<file path="config.mk">
export PLATFORM = asap7
export DESIGN_NAME = bank_scan_sched
export DESIGN_NICKNAME = d
export VERILOG_FILES = /design/src/rtl/bank_scan_sched.sv
export SDC_FILE = /design/constraint.sdc
export NUM_CORES = 1
export LEC_CHECK = 0
export ABC_CLOCK_PERIOD_IN_PS = 305
export BUFFER_PORTS_ARGS = -buffer_cell BUFx2_ASAP7_75t_R
export CORE_MARGIN = 1.2
export CORE_UTILIZATION = 53
export CORNER = BC
export DETAILED_ROUTE_END_ITERATION = 10
export PLACE_DENSITY = 0.79
export SETUP_SLACK_MARGIN = 2.0
export SKIP_LAST_GASP = 1
export SLEW_MARGIN = 10
export SYNTH_ARGS = -nofsm -noshare
export SYNTH_HDL_FRONTEND = slang
export SYNTH_SLANG_ARGS = --single-unit
</file>
<file path="constraint.sdc">
# times in ps, capacitances in fF
create_clock -name clk -period 305 [get_ports clk]
set_input_delay 15.25 -clock clk [delete_from_list [all_inputs] [get_ports clk]]
set_output_delay 15.25 -clock clk [all_outputs]
set_load 1 [all_outputs]
</file>
<file path="src/rtl/bank_scan_sched.sv">
// Scan scheduler: walks sample addresses 0..N_SAMPLES-1 in steps of INCR, reading every bank
// per address. Optional stall counter output enabled by defining BANK_SCAN_STALL_CNT_EN.
module bank_scan_sched #(
    parameter int unsigned N_SAMPLES = 1024,
    parameter int unsigned N_BANKS   = 8,
    parameter int unsigned INCR      = 1,
    localparam int unsigned ADDR_W   = (N_SAMPLES > 1) ? $clog2(N_SAMPLES) : 1,
    localparam int unsigned BANK_W   = (N_BANKS > 1) ? $clog2(N_BANKS) : 1
) (
    input  logic              clk,
    input  logic              rst,
    input  logic              start,
    input  logic              abort,
    output logic              rd_valid,
    input  logic              rd_ready,
    output logic [ADDR_W-1:0] rd_addr,
    output logic [BANK_W-1:0] rd_bank,
    output logic              rd_last,
    output logic              busy,
    output logic              done,
    output logic              aborted
`ifdef BANK_SCAN_STALL_CNT_EN
    ,
    output logic [31:0]       stall_cnt
`endif
);

    localparam logic [BANK_W-1:0] BankMax = BANK_W'(N_BANKS - 1);

    typedef enum logic [1:0] {StIdle, StRun, StFin} state_e;

    state_e            state_q, state_d;
    logic [ADDR_W-1:0] addr_q, addr_d;
    logic [BANK_W-1:0] bank_q, bank_d;
    logic              rd_valid_q, rd_valid_d;
    logic              rd_last_q, rd_last_d;
    logic              busy_q, busy_d;
    logic              done_q, done_d;
    logic              aborted_q, aborted_d;
    logic [31:0]       cur_sum;
    logic [31:0]       nxt_sum;

    always_comb begin
        state_d   = state_q;
        addr_d    = addr_q;
        bank_d    = bank_q;
        aborted_d = 1'b0;
        // Wide sum so the end-of-scan test never sees a wrapped address.
        cur_sum   = 32'(addr_q) + INCR;

        unique case (state_q)
            StIdle: begin
                if (start) begin
                    state_d = StRun;
                    addr_d  = '0;
                    bank_d  = '0;
                end
            end
            StRun: begin
                if (abort) begin
                    state_d   = StFin;
                    aborted_d = 1'b1;
                end else if (rd_ready) begin
                    if (rd_last_q) begin
                        state_d = StFin;
                    end else if (bank_q == BankMax) begin
                        bank_d = '0;
                        addr_d = cur_sum[ADDR_W-1:0];
                    end else begin
                        bank_d = bank_q + BANK_W'(1);
                    end
                end
            end
            StFin: begin
                state_d = StIdle;
            end
            default: begin
                state_d = StIdle;
            end
        endcase

        rd_valid_d = (state_d == StRun);
        busy_d     = (state_d == StRun);
        done_d     = (state_d == StFin);
        nxt_sum    = 32'(addr_d) + INCR;
        rd_last_d  = rd_valid_d && (32'(bank_d) == N_BANKS - 1) && (nxt_sum >= N_SAMPLES);
    end

    always_ff @(posedge clk) begin
        if (rst) begin
            state_q    <= StIdle;
            addr_q     <= '0;
            bank_q     <= '0;
            rd_valid_q <= 1'b0;
            rd_last_q  <= 1'b0;
            busy_q     <= 1'b0;
            done_q     <= 1'b0;
            aborted_q  <= 1'b0;
        end else begin
            state_q    <= state_d;
            addr_q     <= addr_d;
            bank_q     <= bank_d;
            rd_valid_q <= rd_valid_d;
            rd_last_q  <= rd_last_d;
            busy_q     <= busy_d;
            done_q     <= done_d;
            aborted_q  <= aborted_d;
        end
    end

    assign rd_valid = rd_valid_q;
    assign rd_addr  = addr_q;
    assign rd_bank  = bank_q;
    assign rd_last  = rd_last_q;
    assign busy     = busy_q;
    assign done     = done_q;
    assign aborted  = aborted_q;

`ifdef BANK_SCAN_STALL_CNT_EN
    logic [31:0] stall_cnt_q, stall_cnt_d;

    always_comb begin
        stall_cnt_d = stall_cnt_q;
        if (state_q == StIdle && start) begin
            stall_cnt_d = '0;
        end else if (state_q == StRun && rd_valid_q && !rd_ready && stall_cnt_q != '1) begin
            stall_cnt_d = stall_cnt_q + 32'd1;
        end
    end

    always_ff @(posedge clk) begin
        if (rst) begin
            stall_cnt_q <= '0;
        end else begin
            stall_cnt_q <= stall_cnt_d;
        end
    end

    assign stall_cnt = stall_cnt_q;
`endif

endmodule

</file>
==> summary by stage, run 1 <==
Worst setup path
STA classifies the critical path startpoint as a flop. The buffering stage count on the worst path with inverters included is 0. The required time at the worst-slack endpoint is roughly 330 ps. The critical path crosses 6 cells after its start point. The worst register-to-register path has a depth of 6.

The maximum fanout along the worst path is 5. Walking the worst path, the cells encountered are OR4x1 > OR5x1 > OR5x1 > XNOR2x1 > AND5x1 > AND5x1. The cell type group with the largest total delay on the critical path is simple AND/OR/NAND/NOR gates. The arrival time of the worst setup path is around 280 ps.

For this run, the slowest stage of the critical path takes 50 ps. STA classifies the critical path endpoint as a flop. The slowest stage cell on the critical path is DFFHQNx1.

The worst setup path is of the reg -> reg kind.

STA
The time the worst path needs with I/O delays and setup is 258 ps. The share of the clock period used by the worst path is between 80% and 90%. The tightest slew margin relative to the limit is around 79%. The number of max-slew violations in the final report is 0.

The aggregate negative setup slack is 0 ps. The transition at the pin with the smallest max-transition slack is a little under 70 ps. Setup repair after global routing left no endpoint under its margin. The final hold violation count is 0. Based on the critical path, the design can be clocked at up to approximately 3900 MHz. The final setup slack of the worst path is approximately 47 ps. Setup violations remaining at the end of the flow were counted as 0.

Final hold analysis gives a worst-case slack of 2.05 ps. The clock tree skew after final layout is slightly below 2 ps.

Route
The routed via count divided by cell count is between 6 and 7. The total length of routed M4 wires is between 30 and 40 um. The M2 layer wirelength in the final routing is approximately 110 um.

The detailed-route DRC error count is 0. The DRC violation total after the first TritonRoute iteration is 19. The first detailed-routing pass ran for 2 iterations. The total wire length is roughly 280 um. Summing over every cut layer, the via total after detailed routing is between 1,000 and 1,500. Summed over all nets, wire length on M3 after detailed routing comes to 129 um. Dividing the detail-routed wire length by the instance count gives between 1.5 and 2 um. The number of nets with antenna violations after detailed routing is 0.

Placed design
Before CTS, the worst setup slack after placement is about 46 ps. The placed instances occupy a cell area of about 16 sq um. The final weighted congestion in routability-driven placement is about 0.46. In this run the tool buffered the top-level ports with 22 buffer cells. The final HPWL from detailed placement is between 200 and 250 um.

Global routing
The global-route usage over all layers is roughly 6.2%. The number of global-route vias before repair came to 1,060. The sum of overflow across all layers after global routing is 0. The first global-routing pass estimated 463 um of wire. Entering global routing, the biggest net connects 14 pins.

Run status
The run finished with clean final reports.

Logic synthesis
Counting flops and latches in the post-synthesis netlist gives 17. By area, the combinational part of the netlist is dominated by simple AND/OR/NAND/NOR gates. The post-synthesis adder-cell area fraction is 0%. Summing the areas of all compound-gate instances in the mapped netlist gives 17.6% of the synthesized area.

After Yosys synthesis, XOR and XNOR cells account for roughly 4.8% of the synthesized area. The sequential area share after synthesis is 36.2%. The number of nets handed over by synthesis was 120. The post-synthesis simple-gate area fraction is approximately a third. The number of distinct library cells after synthesis is 23. The average instance in the mapped netlist occupies about 0.12 sq um. In this run the cell area of the synthesized design comes to ~14 sq um. Synthesis handed over a netlist of between 100 and 150 instances. The total of warnings raised by yosys is 1.

Clock tree
The number of cells upsized or downsized after cts is 0. The CTS buffer count is 3. The clock insertion delay at the later pin of the skew report is approximately 32 ps.

The CTS tree is built. Counting every sink on the clock net gives 17. Clock tree synthesis selected as its root buffer the cell BUFx2.

In this run the deepest clock path goes through 2 buffers. In this run the number of H-tree levels came out at 1. The setup fix buffers added after clock tree synthesis is 0. After clock tree synthesis, the clock-pin slew on the worst setup and hold paths is just over 20 ps.

Floorplanning
Row generation in the floorplan step produced 18 rows. The floorplan step set the die width to approximately 7.5 um. The initial core utilization is between 50 and 60%. The number of ports placed on the die boundary is 23. The floorplan die height is roughly 7.5 um.

The die covers between 50 and 60 sq um. The placeable core area is between 20 and 25 sq um.

Power
The relative contribution of sequential cells to total power is about three fifths. The fraction of power spent switching nets is 24.8%. The part of the total power dissipated in combinational logic is under 10%. Cell internal power was estimated by the tool at about 0.00011 W.

In this run the static leakage power is 10.1 nW. In this run the power density over the cells is about 8600 nW/um^2. The power spent charging and discharging nets is 0.0000354 W.

The worst ir drop on vdd is a little under 4 mV. In this run, the clock network consumes a little under a third of the power.

Final layout
Relative to the synthesized area, the layout overhead comes to 21.0%. The commonest non-fill, non-tap cell in the layout is BUFx2. The layout has 154 filler cells. The count of antenna diodes in the layout is 0. The number of nets in the layout is between 100 and 150. The top cell types in the final layout, fill and taps aside, are 28 x BUFx2, 21 x INVx1, 17 x DFFHQNx1, 10 x NOR2x1, 9 x AND3x1. Of the cells placed in the final design, the portion with a size suffix greater than 1 is 35.0%. The area of all placed cells without fillers is around 17 sq um.

Flow run
The reported max-cap violation count is 0.

Hold path
In this run the worst hold path is classified as in -> reg. The number of cells on the worst hold path is 3.
==> logic make-up (layout without fill, tap and decap cells) <==
group / Yosys count / count (layout)
buf+inv: 24 / 49
simple gates: 48 / 48
xor+xnor: 4 / 4
compound gates: 22 / 22
flops: 17 / 17
==> routing by layer <==
| layer | track usage (%) | share of wire [%] | vias to the layer above |
|---|---|---|---|
| M1 | - | - | 444 |
| M2 | 14.5 | 38 | 582 |
| M3 | 11.8 | 46 | 81 |
| M4 | 1.81 | 11 | 12 |
| M5 | 2.15 | 3.6 | 2 |
| M6 | 0 | 0 | 0 |
| M7 | 0 | 0 | - |
==> registers in the layout, summed over array words and instances, names as in the netlist <==
name / count
state_q: 2
rd_last: 1
rd_addr: 10
rd_bank: 3
aborted: 1
==> tightest hold or removal path, stage by stage <==
cell,delay (ps)
BUFx2,10
BUFx2,16
AOI21x1,7
==> final timing paths <==
kind / startpoint / end / slack, ps
worst max-delay path: rd_bank[0]$_SDFF_PP0_ / rd_last$_SDFF_PP0_ / 47
worst min-delay path: rst / rd_addr[5]$_SDFF_PP0_ / 2
worst max register to register: rd_bank[0]$_SDFF_PP0_ / rd_last$_SDFF_PP0_ / 47
worst min register to register: state_q[1]$_SDFF_PP0_ / state_q[1]$_SDFF_PP0_ / 51
==> per-stage QoR <==
stage | cells | power (W) | util, %
5_1_grt | 176 | 0.000148 | 67.9
6_report | 176 | 0.000143 | 67.9
2_1_floorplan | 115 | 0.0000983 | -
3_5_place_dp | 170 | 0.000102 | 66.1
3_3_place_gp | 170 | 0.000102 | 66.1
4_1_cts | 176 | 0.000143 | 67.9
==> power by group through the flow <==
stage               Sequential, W  Clock (W)  Combinational, W
floorplan               0.0000890          0        0.00000936
global placement        0.0000891          0         0.0000132
detailed placement      0.0000891          0         0.0000132
CTS                     0.0000857  0.0000434         0.0000138
global route            0.0000857  0.0000473         0.0000146
finish                  0.0000857  0.0000431         0.0000138
==> Yosys cell counts <==
| cell | number | area share, % |
|---|---|---|
| OR4x1 | 3 | 2.2 |
| OAI22x1 | 1 | 1.1 |
| AOI21x1 | 2 | 1.7 |
| AOI211x1 | 1 | 1.3 |
| OA211x2 | 4 | 3.4 |
| OA21x2 | 7 | 5.2 |
| NAND2x1 | 2 | 1.3 |
| XNOR2x2 | 3 | 3.5 |
| OAI21x1 | 2 | 1.7 |
| AND2x2 | 4 | 2.6 |
| NAND3x1 | 1 | 1.2 |
| AND4x1 | 2 | 1.5 |
| OR5x1 | 4 | 3.4 |
| AND3x1 | 9 | 5.7 |
| AO21x1 | 5 | 3.2 |
| AND5x1 | 3 | 2.6 |
| DFFHQNx1 | 17 | 36 |
| OR2x2 | 3 | 1.9 |
| NOR2x1 | 10 | 6.4 |
| XNOR2x1 | 1 | 1.3 |
| BUFx2 | 3 | 1.6 |
| OR3x1 | 7 | 4.5 |
| INVx1 | 21 | 6.7 |
==> layout make-up <==
class	instances	area (sq um)	area share [%]
Clock buffer	4	0.292	1.76
Sequential cell	17	4.96	29.9
Multi-Input combinational cell	74	7.61	45.9
Inverter	21	0.919	5.54
Tap cell	36	1.05	6.33
Timing Repair Buffer	24	1.75	10.6
==> what timing repair did <==
action,CTS,global route
endpoints found under the setup margin,0,0
hold buffers,2,0
endpoints found under the hold margin,4,0
(Power assumes the default switching activity.)
==> inputs of run 2 (changes only) <==
--- a/config.mk
+++ b/config.mk
@@ -5,13 +5,13 @@
 export SDC_FILE = /design/constraint.sdc
 export NUM_CORES = 1
 export LEC_CHECK = 0
-export ABC_CLOCK_PERIOD_IN_PS = 305
+export ABC_CLOCK_PERIOD_IN_PS = 230
 export BUFFER_PORTS_ARGS = -buffer_cell BUFx2_ASAP7_75t_R
 export CORE_MARGIN = 1.2
-export CORE_UTILIZATION = 53
+export CORE_UTILIZATION = 48
 export CORNER = BC
 export DETAILED_ROUTE_END_ITERATION = 10
-export PLACE_DENSITY = 0.79
+export PLACE_DENSITY = 0.75
 export SETUP_SLACK_MARGIN = 2.0
 export SKIP_LAST_GASP = 1
 export SLEW_MARGIN = 10
==> constraint.sdc (replaced) <==
# times in ps, capacitances in fF
create_clock -name clk -period 230 [get_ports clk]
set_input_delay 11.5 -clock clk [delete_from_list [all_inputs] [get_ports clk]]
set_output_delay 11.5 -clock clk [all_outputs]
set_load 1 [all_outputs]
==> run 2 against run 1 <==
Combinational power up 56%. Setup slack worse by 38 ps. Die area grew 7.0%. Sequential share of layout area is 1.8 points lower. Clock skew rose by 0.91 ps. Routed wire length increased by 1.4%. Cell area rose by 6.5%. Via count increased by 0.27%. Utilization down 2.9 points. Worst hold slack better by 2.6 ps. Cell count grew 8.0%. Clock power rose by 36%. Critical path type unchanged. Critical endpoint unchanged.
==> summary by stage, run 2 (synthesis results as in run 1) <==
Clock tree
The clock transition at the registers of the reported paths is about 22 ps. The CTS buffer count is 3. The maximum number of buffers from clock root to sink is 2. The root buffer cell is BUFx2. The H-tree depth is 1. The number of cells upsized or downsized after cts is 0. The sink count of the clock tree is 17. TritonCTS built the clock tree.

The clock reaches the later pin of the worst-skew pair after ~33 ps.

Route
The DRC violation total after the first TritonRoute iteration is 10. The routed via count divided by cell count is 5.92. Once detail routing completed, the nets flagged for antenna violations numbered 0. For this block, the routed nets add up to approximately 280 um of wire. The amount of wire on M3 after detailed routing is approximately 140 um. The first-pass detailed-route iteration total is 2. The total length of routed M4 wires is 27 um. The routed layout has 1,124 vias. The detailed-route DRC error count is 0. The routed wire length per instance is roughly 1.5 um. For this block, wires on M2 add up to between 100 and 150 um.

Placed design
The post-place setup slack is around 5.6 ps. The final HPWL from detailed placement is 225 um. The count of input and output buffers is 22. The final weighted congestion in routability-driven placement is around 0.45.

Flow run
Max-cap violations in this run came to 0.

Final layout
The number of nets in the layout is between 150 and 200. Leaving out fill and tap cells, the most frequent cells in the layout are 30 x BUFx2, 21 x INVx1, 17 x DFFHQNx1, 10 x NOR2x1, 10 x BUFx3. 0 antenna diodes ended up in the layout.

The share of post-route cells with drive strength above 1 is between 40% and 50%. The fill cell total of the finished layout is approximately 160. The area overhead of the layout relative to synthesis is 28.8%. The combined flip-flop and latch cell area is around 5.0 sq um.

The library cell used most frequently in the layout, excluding fill and tap cells, is BUFx2. Summing all multi-input logic gate instances after layout gives approximately 7.6 sq um. The register with the most flip-flops in the layout has 10 of them.

Hold path
The worst hold path begins at abort. The worst min-delay path category is in -> reg. The worst-case hold path end point is aborted$_SDFF_PP0_. The number of cells on the worst hold path is 3.

STA
The tightest slew margin relative to the limit is between 80% and 90%. The time the worst path needs with I/O delays and setup is ~220 ps. The setup-violating endpoint count in the final report is 0. At the pin with the least slew margin, the transition time is ~55 ps. The worst path meets setup with ~8.7 ps of slack. The number of max-slew violations in the final report is 0. Clock skew on the completed layout was measured at approximately 2.9 ps.

The final hold violation count came to 0. The top achievable clock speed is 4520 MHz. The share of the clock period used by the worst path is between 90 and 100%. The aggregate negative setup slack is 0 ps.

Setup repair after global routing could not meet its margin everywhere.

Worst setup path
The arrival time of the worst setup path is between 200 and 250 ps. The worst setup path is launched from a flop. The maximum fanout along the worst path is 4. The register-to-register setup slack is 9 ps. STA puts the critical path data required time at around 250 ps.

For the worst flop-to-flop path, the logic depth is 6. The setup path with the least slack is of type reg -> reg. The startpoint of the lowest-slack register-to-register path is rd_bank[2]$_SDFF_PP0_. In this run the worst setup path begins at rd_bank[2]$_SDFF_PP0_. The terminus of the critical flop-to-flop path is rd_last$_SDFF_PP0_. The kind of end point of the critical path is a flop.

Power
In this run the power density over the cells is roughly 11,000 nW/um^2. The leakage power summed over all cells is 11.5 nW. The worst ir drop on vdd is ~5.2 mV.

Floorplanning
The initial core utilization is 50.5%. The number of ports placed on the die boundary is 23. The total number of placement rows is 19. The floorplan die height is ~7.7 um. The core region is between 20 and 30 sq um. In this run the horizontal extent of the chip is approximately 7.7 um. The die footprint is between 50 and 60 sq um.

Global routing
Global routing finished with a remaining overflow of 0. The number of global-route vias before repair is between 1,000 and 1,500. The first global-routing pass estimated around 460 um of wire.

Entering global routing, the biggest net connects 13 pins. Global routing used 6.07% of the available tracks.

Run status
The flow ran to the end, and the final reports show no timing, DRC or antenna violations.
run 2: worst max-delay path by stage:
stage	cells after the start	to	slack, ps
2_1_floorplan	6	rd_last$_SDFF_PP0_	-9
3_3_place_gp	6	rd_last$_SDFF_PP0_	8
3_5_place_dp	6	rd_last$_SDFF_PP0_	6
4_1_cts	6	rd_last$_SDFF_PP0_	7
5_1_grt	6	rd_last$_SDFF_PP0_	1
6_report	6	rd_last$_SDFF_PP0_	9
run 2: routing by layer:
layer / share of wire, % / GRT usage [%]
M7: 0 / 0
M6: 0 / 0
M5: 2.8 / 1.94
M4: 9.5 / 2.59
M3: 49 / 12.1
M2: 39 / 12.9
run 2: area by class of cell:
| class | instances | area share [%] |
|---|---|---|
| Clock buffer | 4 | 1.65 |
| Timing Repair Buffer | 36 | 15.7 |
| Inverter | 21 | 5.20 |
| Tap cell | 38 | 6.28 |
| Multi-Input combinational cell | 74 | 43.1 |
| Sequential cell | 17 | 28.1 |
run 2: critical path: stages (launching register included):
cell	delay [ps]
DFFHQNx1	40
OR4x1	31
OR5x1	37
OR5x1	41
XNOR2x1	11
AND5x1	27
AND5x1	26
run 2: stage by stage:
| stage | utilization, % | instance area (sq um) | power [W] | cells | hold WS (ps) |
|---|---|---|---|---|---|
| 2_1_floorplan | - | 13.7 | 0.000130 | 115 | 6.23 |
| 3_3_place_gp | 62.6 | 17.0 | 0.000138 | 181 | 23.6 |
| 3_5_place_dp | 62.6 | 17.0 | 0.000138 | 181 | 23.9 |
| 4_1_cts | 64.7 | 17.6 | 0.000194 | 189 | 4.43 |
| 5_1_grt | 65.0 | 17.7 | 0.000197 | 190 | 5.12 |
| 6_report | 65.0 | 17.7 | 0.000193 | 190 | 4.68 |
run 2: repair_timing:
action / in CTS / in global routing
hold buffers: 4 / 0
endpoints found under the hold margin: 4 / 0
setup endpoints to repair: 0 / 1
setup buffers: 0 / 1
run 2: power by group:
group          internal, W  leakage (nW)  switching (W)
Sequential        0.000112          2.80     0.00000106
Clock            0.0000233         0.174      0.0000352
Combinational   0.00000896          8.55      0.0000125
==> inputs of run 3 (changes only) <==
--- a/config.mk
+++ b/config.mk
@@ -5,13 +5,14 @@
 export SDC_FILE = /design/constraint.sdc
 export NUM_CORES = 1
 export LEC_CHECK = 0
+export ABC_AREA = 1
 export ABC_CLOCK_PERIOD_IN_PS = 230
 export BUFFER_PORTS_ARGS = -buffer_cell BUFx2_ASAP7_75t_R
 export CORE_MARGIN = 1.2
-export CORE_UTILIZATION = 48
+export CORE_UTILIZATION = 51
 export CORNER = BC
 export DETAILED_ROUTE_END_ITERATION = 10
-export PLACE_DENSITY = 0.75
+export PLACE_DENSITY = 0.77
 export SETUP_SLACK_MARGIN = 2.0
 export SKIP_LAST_GASP = 1
 export SLEW_MARGIN = 10
==> run 3 against run 2 <==
First-iteration DRC count rose by 40%. Routed wire length rose by 26%. Via count rose by 20%. Cell count rose by 22%. Sequential power barely moved. Clock power rose by 46%. Worst hold slack improved by 0.35 ps. Total power rose by 18%. Largest power group unchanged. Highest routed layer unchanged.
==> summary by stage, run 3 <==
STA
Headroom to the max-slew limit came out at between 80 and 90%. On the final layout, the worst hold slack is 5.03 ps. After routing, the total negative slack on setup checks comes to 0 ps. The final hold violation count is 0. Setup repair after global routing left no endpoint under its margin. The worst path in the final design needs a cycle of slightly above 200 ps, including I/O delays and setup. At the pin with the least slew margin, the transition time is between 50 and 60 ps. The share of the clock period used by the worst path is 89.0%. The setup-violating endpoint count in the final report is 0. The clock tree skew after final layout is 2.49 ps. The top achievable clock speed is approximately 4900 MHz. The number of max-slew violations in the final report came to 0.

Hold path
The worst min-delay path category is in -> reg.

Power
Power comes to approximately 0.00023 W. Net switching is a little over a quarter of the power. The part of the total power dissipated in combinational logic is between 10% and 20%.

The worst ir drop on vdd is approximately 4.2 mV. In this run the power spent charging and discharging nets is approximately 0.000061 W. In this run the static leakage power is 13.0 nW. Of the total power, registers draw about half. Power spread over the standard cell area amounts to slightly above 10,000 nW/um^2. In this run, the clock network consumes between 30% and 40% of the power. The internal power of the cells is around 0.00017 W.

Run status
The run finished with clean final reports.

Clock tree
Clock-pin slew was measured on the worst setup and hold paths at about 25 ps. The clock insertion delay at the later pin of the skew report is approximately 33 ps. The H-tree depth is 1. The clock passes through at most 2 buffers. Post-CTS timing repair inserted 0 buffers for setup. TritonCTS built the clock tree. The root buffer cell is BUFx2.

The sink count of the clock tree is 17. Counting the buffers created by CTS gives 3.

Route
The total wire length is about 360 um. After detailed routing, the number of remaining DRC violations is 0. After detailed routing, the average wire length per cell comes to approximately 1.5 um. The number of nets with antenna violations after detailed routing is 0. The pre-antenna-repair detailed-routing pass consisted of 2 iterations.

In the routed layout, each cell is associated on average with a via count of 5.82. The overall via count from detail_route is approximately 1,300. After the first detailed-routing iteration, the DRC count stood at 14.

Worst setup path
The kind of cell with the highest combined delay along the critical path is simple AND/OR/NAND/NOR gates. The worst setup path is launched from a flop. The highest cell delay on the worst timing path is roughly 55 ps. Among the stages of the critical path, the cell type that occurs most often is NAND2x1. The critical path goes through INVx4 > NOR2x2 > NAND2x1 > INVx1 > NAND2x1 > OAI21x1 > NAND2x1 > NAND3x1 > NOR3x1. The buffering stage count on the worst path with inverters included is 2. At the worst endpoint, the required time is approximately 260 ps.

The slowest stage of the critical path is the DFFHQNx1 cell. The maximum fanout along the worst path is 11. The critical path is of the reg -> reg type.

The arrival time of the worst setup path is ~230 ps. STA classifies the critical path endpoint as a flop.

Logic synthesis
Ranked by instance count, the synthesized netlist is headed by 29 x NOR2x1, 23 x NAND2x1, 22 x INVx1. The cell count after synthesis came out at 164. By area the synthesized netlist is led by DFFHQNx1 25%, NOR2x1 13%, NAND2x1 10%, NAND3x1 8.2%, NAND2x2 6.0%. In the synthesized netlist the async set-or-reset flop fraction comes to 0%. When the netlist entered floorplanning its net count stood at approximately 170. In this run, synthesis produced a sequential element count of 17. DFFHQNx1 takes more of the synthesized area than any other cell. Averaged over all synthesized cells, the footprint is between 0.1 and 0.15 sq um. For this run, the number of Yosys warnings is 1. The top cell type by area accounts for 25.3% of the synthesized area.

Sequential cells were found to cover roughly a quarter of the synthesized design area. The most frequent cell after synthesis is NOR2x1. In this run the cell area of the synthesized design comes to between 15 and 20 sq um. The number of distinct library cells after synthesis is 22. The most used flip-flop cell after synthesis is DFFHQNx1.

Global routing
The peak-usage layer in the global routing report is M2. The number of global-route vias before repair came to between 1,000 and 1,500. Global routing consumed, over all layers together, 6.24% of the routing resources. The global-route wire length before repair is 607 um.

Global routing used under 10% of the available M4 tracks. In the global route stage, M3 resource usage came out at between 10% and 20%. The total overflow left after global routing is 0. The pin count of the biggest net entering global routing is 12. Global routing used between 10% and 20% of the available M2 tracks.

Placed design
The count of input and output buffers is 22. The HPWL after detailed placement is about 300 um. At the end of routability-driven placement, the weighted congestion stood at ~0.47.

Floorplanning
After floorplanning, the core was divided into 22 placement rows. The placeable core area is approximately 36 sq um. 23 I/O pins were placed. The width of the die is approximately 8.6 um. The die footprint is 73.9 sq um. The initial core utilization is a little over half. The floorplan die height is 8.60 um.

Flow run
The tool flagged a number of max-cap violations equal to 0.

Final layout
The count of antenna diodes in the layout is 0. The library cell used most frequently in the layout, excluding fill and tap cells, is NOR2x1. The number of flip-flops under the largest register name is 10.

Cells with a size suffix above 1 make up 31.6% of the layout. The library cells used most frequently in the layout, excluding fill and tap cells, are 29 x NOR2x1, 27 x BUFx2, 23 x NAND2x1, 22 x INVx1, 17 x DFFHQNx1. The share of the core filled with cells is about 62%. The final layout contains approximately 190 nets. The area growth from synthesis to layout is 15.0%.
## run 3: changes by cell type after synthesis, sizes merged, moves of 7 or more
cell	previous run	this run
OR3	7	0
OAI21	2	10
NAND2	2	31
NAND3	1	11
NOR2	10	35
NOR3	0	7
INV	21	28
## run 3: worst register-to-register path, stage delays in order (launching register included)
cell and delay (ps):
DFFHQNx1 55, INVx4 12, NOR2x2 24, NAND2x1 31, INVx1 16, NAND2x1 16
OAI21x1 9, NAND2x1 14, NAND3x1 11, NOR3x1 10
## run 3: final cells by class
| class | count | area [sq um] |
|---|---|---|
| clock buffer | 4 | 0.452 |
| fill | 213 | 13.7 |
| inverter | 28 | 1.40 |
| multi-input combinational | 114 | 12.7 |
| sequential | 17 | 4.96 |
| tap | 44 | 1.28 |
| timing repair buffer | 24 | 1.75 |
## run 3: final timing paths
kind                            depth (start not counted)             startpoint               endpoint  slack (ps)
worst max register to register                          9  state_q[1]$_SDFF_PP0_     rd_last$_SDFF_PP0_          25
worst min register to register                          3  rd_bank[2]$_SDFF_PP0_  rd_bank[2]$_SDFF_PP0_          63
worst min-delay path                                    3                    rst  rd_addr[3]$_SDFF_PP0_           5
worst max-delay path                                    9  state_q[1]$_SDFF_PP0_     rd_last$_SDFF_PP0_          25
## run 3: per-stage QoR
stage / cell area [sq um] / setup WS, ps / std cells
2_1_floorplan: 19.6 / 49.2 / 164
3_3_place_gp: 21.9 / 29.7 / 225
3_5_place_dp: 21.9 / 26.9 / 225
4_1_cts: 22.5 / 27.3 / 231
5_1_grt: 22.5 / 18.0 / 231
6_report: 22.5 / 25.3 / 231
## run 3: power groups by stage
stage	Combinational, W	Clock [W]	Sequential, W
3_5_place_dp	0.0000286	0	0.000118
2_1_floorplan	0.0000248	0	0.000118
6_report	0.0000292	0.0000853	0.000114
3_3_place_gp	0.0000283	0	0.000118
4_1_cts	0.0000294	0.0000871	0.000114
5_1_grt	0.0000306	0.0000898	0.000114
## run 3: cell families after synthesis
kind of cell	count (synthesis)	share of synthesized area, %
and+or+nand+nor	96	54.4
buffers and inverters	33	9.98
AOI/OAI and AO/OA	18	10.3
DFF	17	25.3
## run 3: per-layer routing
| layer | up-vias | wire (um) |
|---|---|---|
| M2 | 713 | 140 |
| M6 | 0 | 0 |
| M5 | 0 | 8 |
| M7 | - | 0 |
| M4 | 14 | 29 |
| M1 | 545 | - |
| M3 | 72 | 179 |
## run 3: timing repair
item	in CTS	in global routing
endpoints found under the setup margin	0	0
endpoints found under the hold margin	7	0
gates resized for setup	0	0
hold buffers	2	0
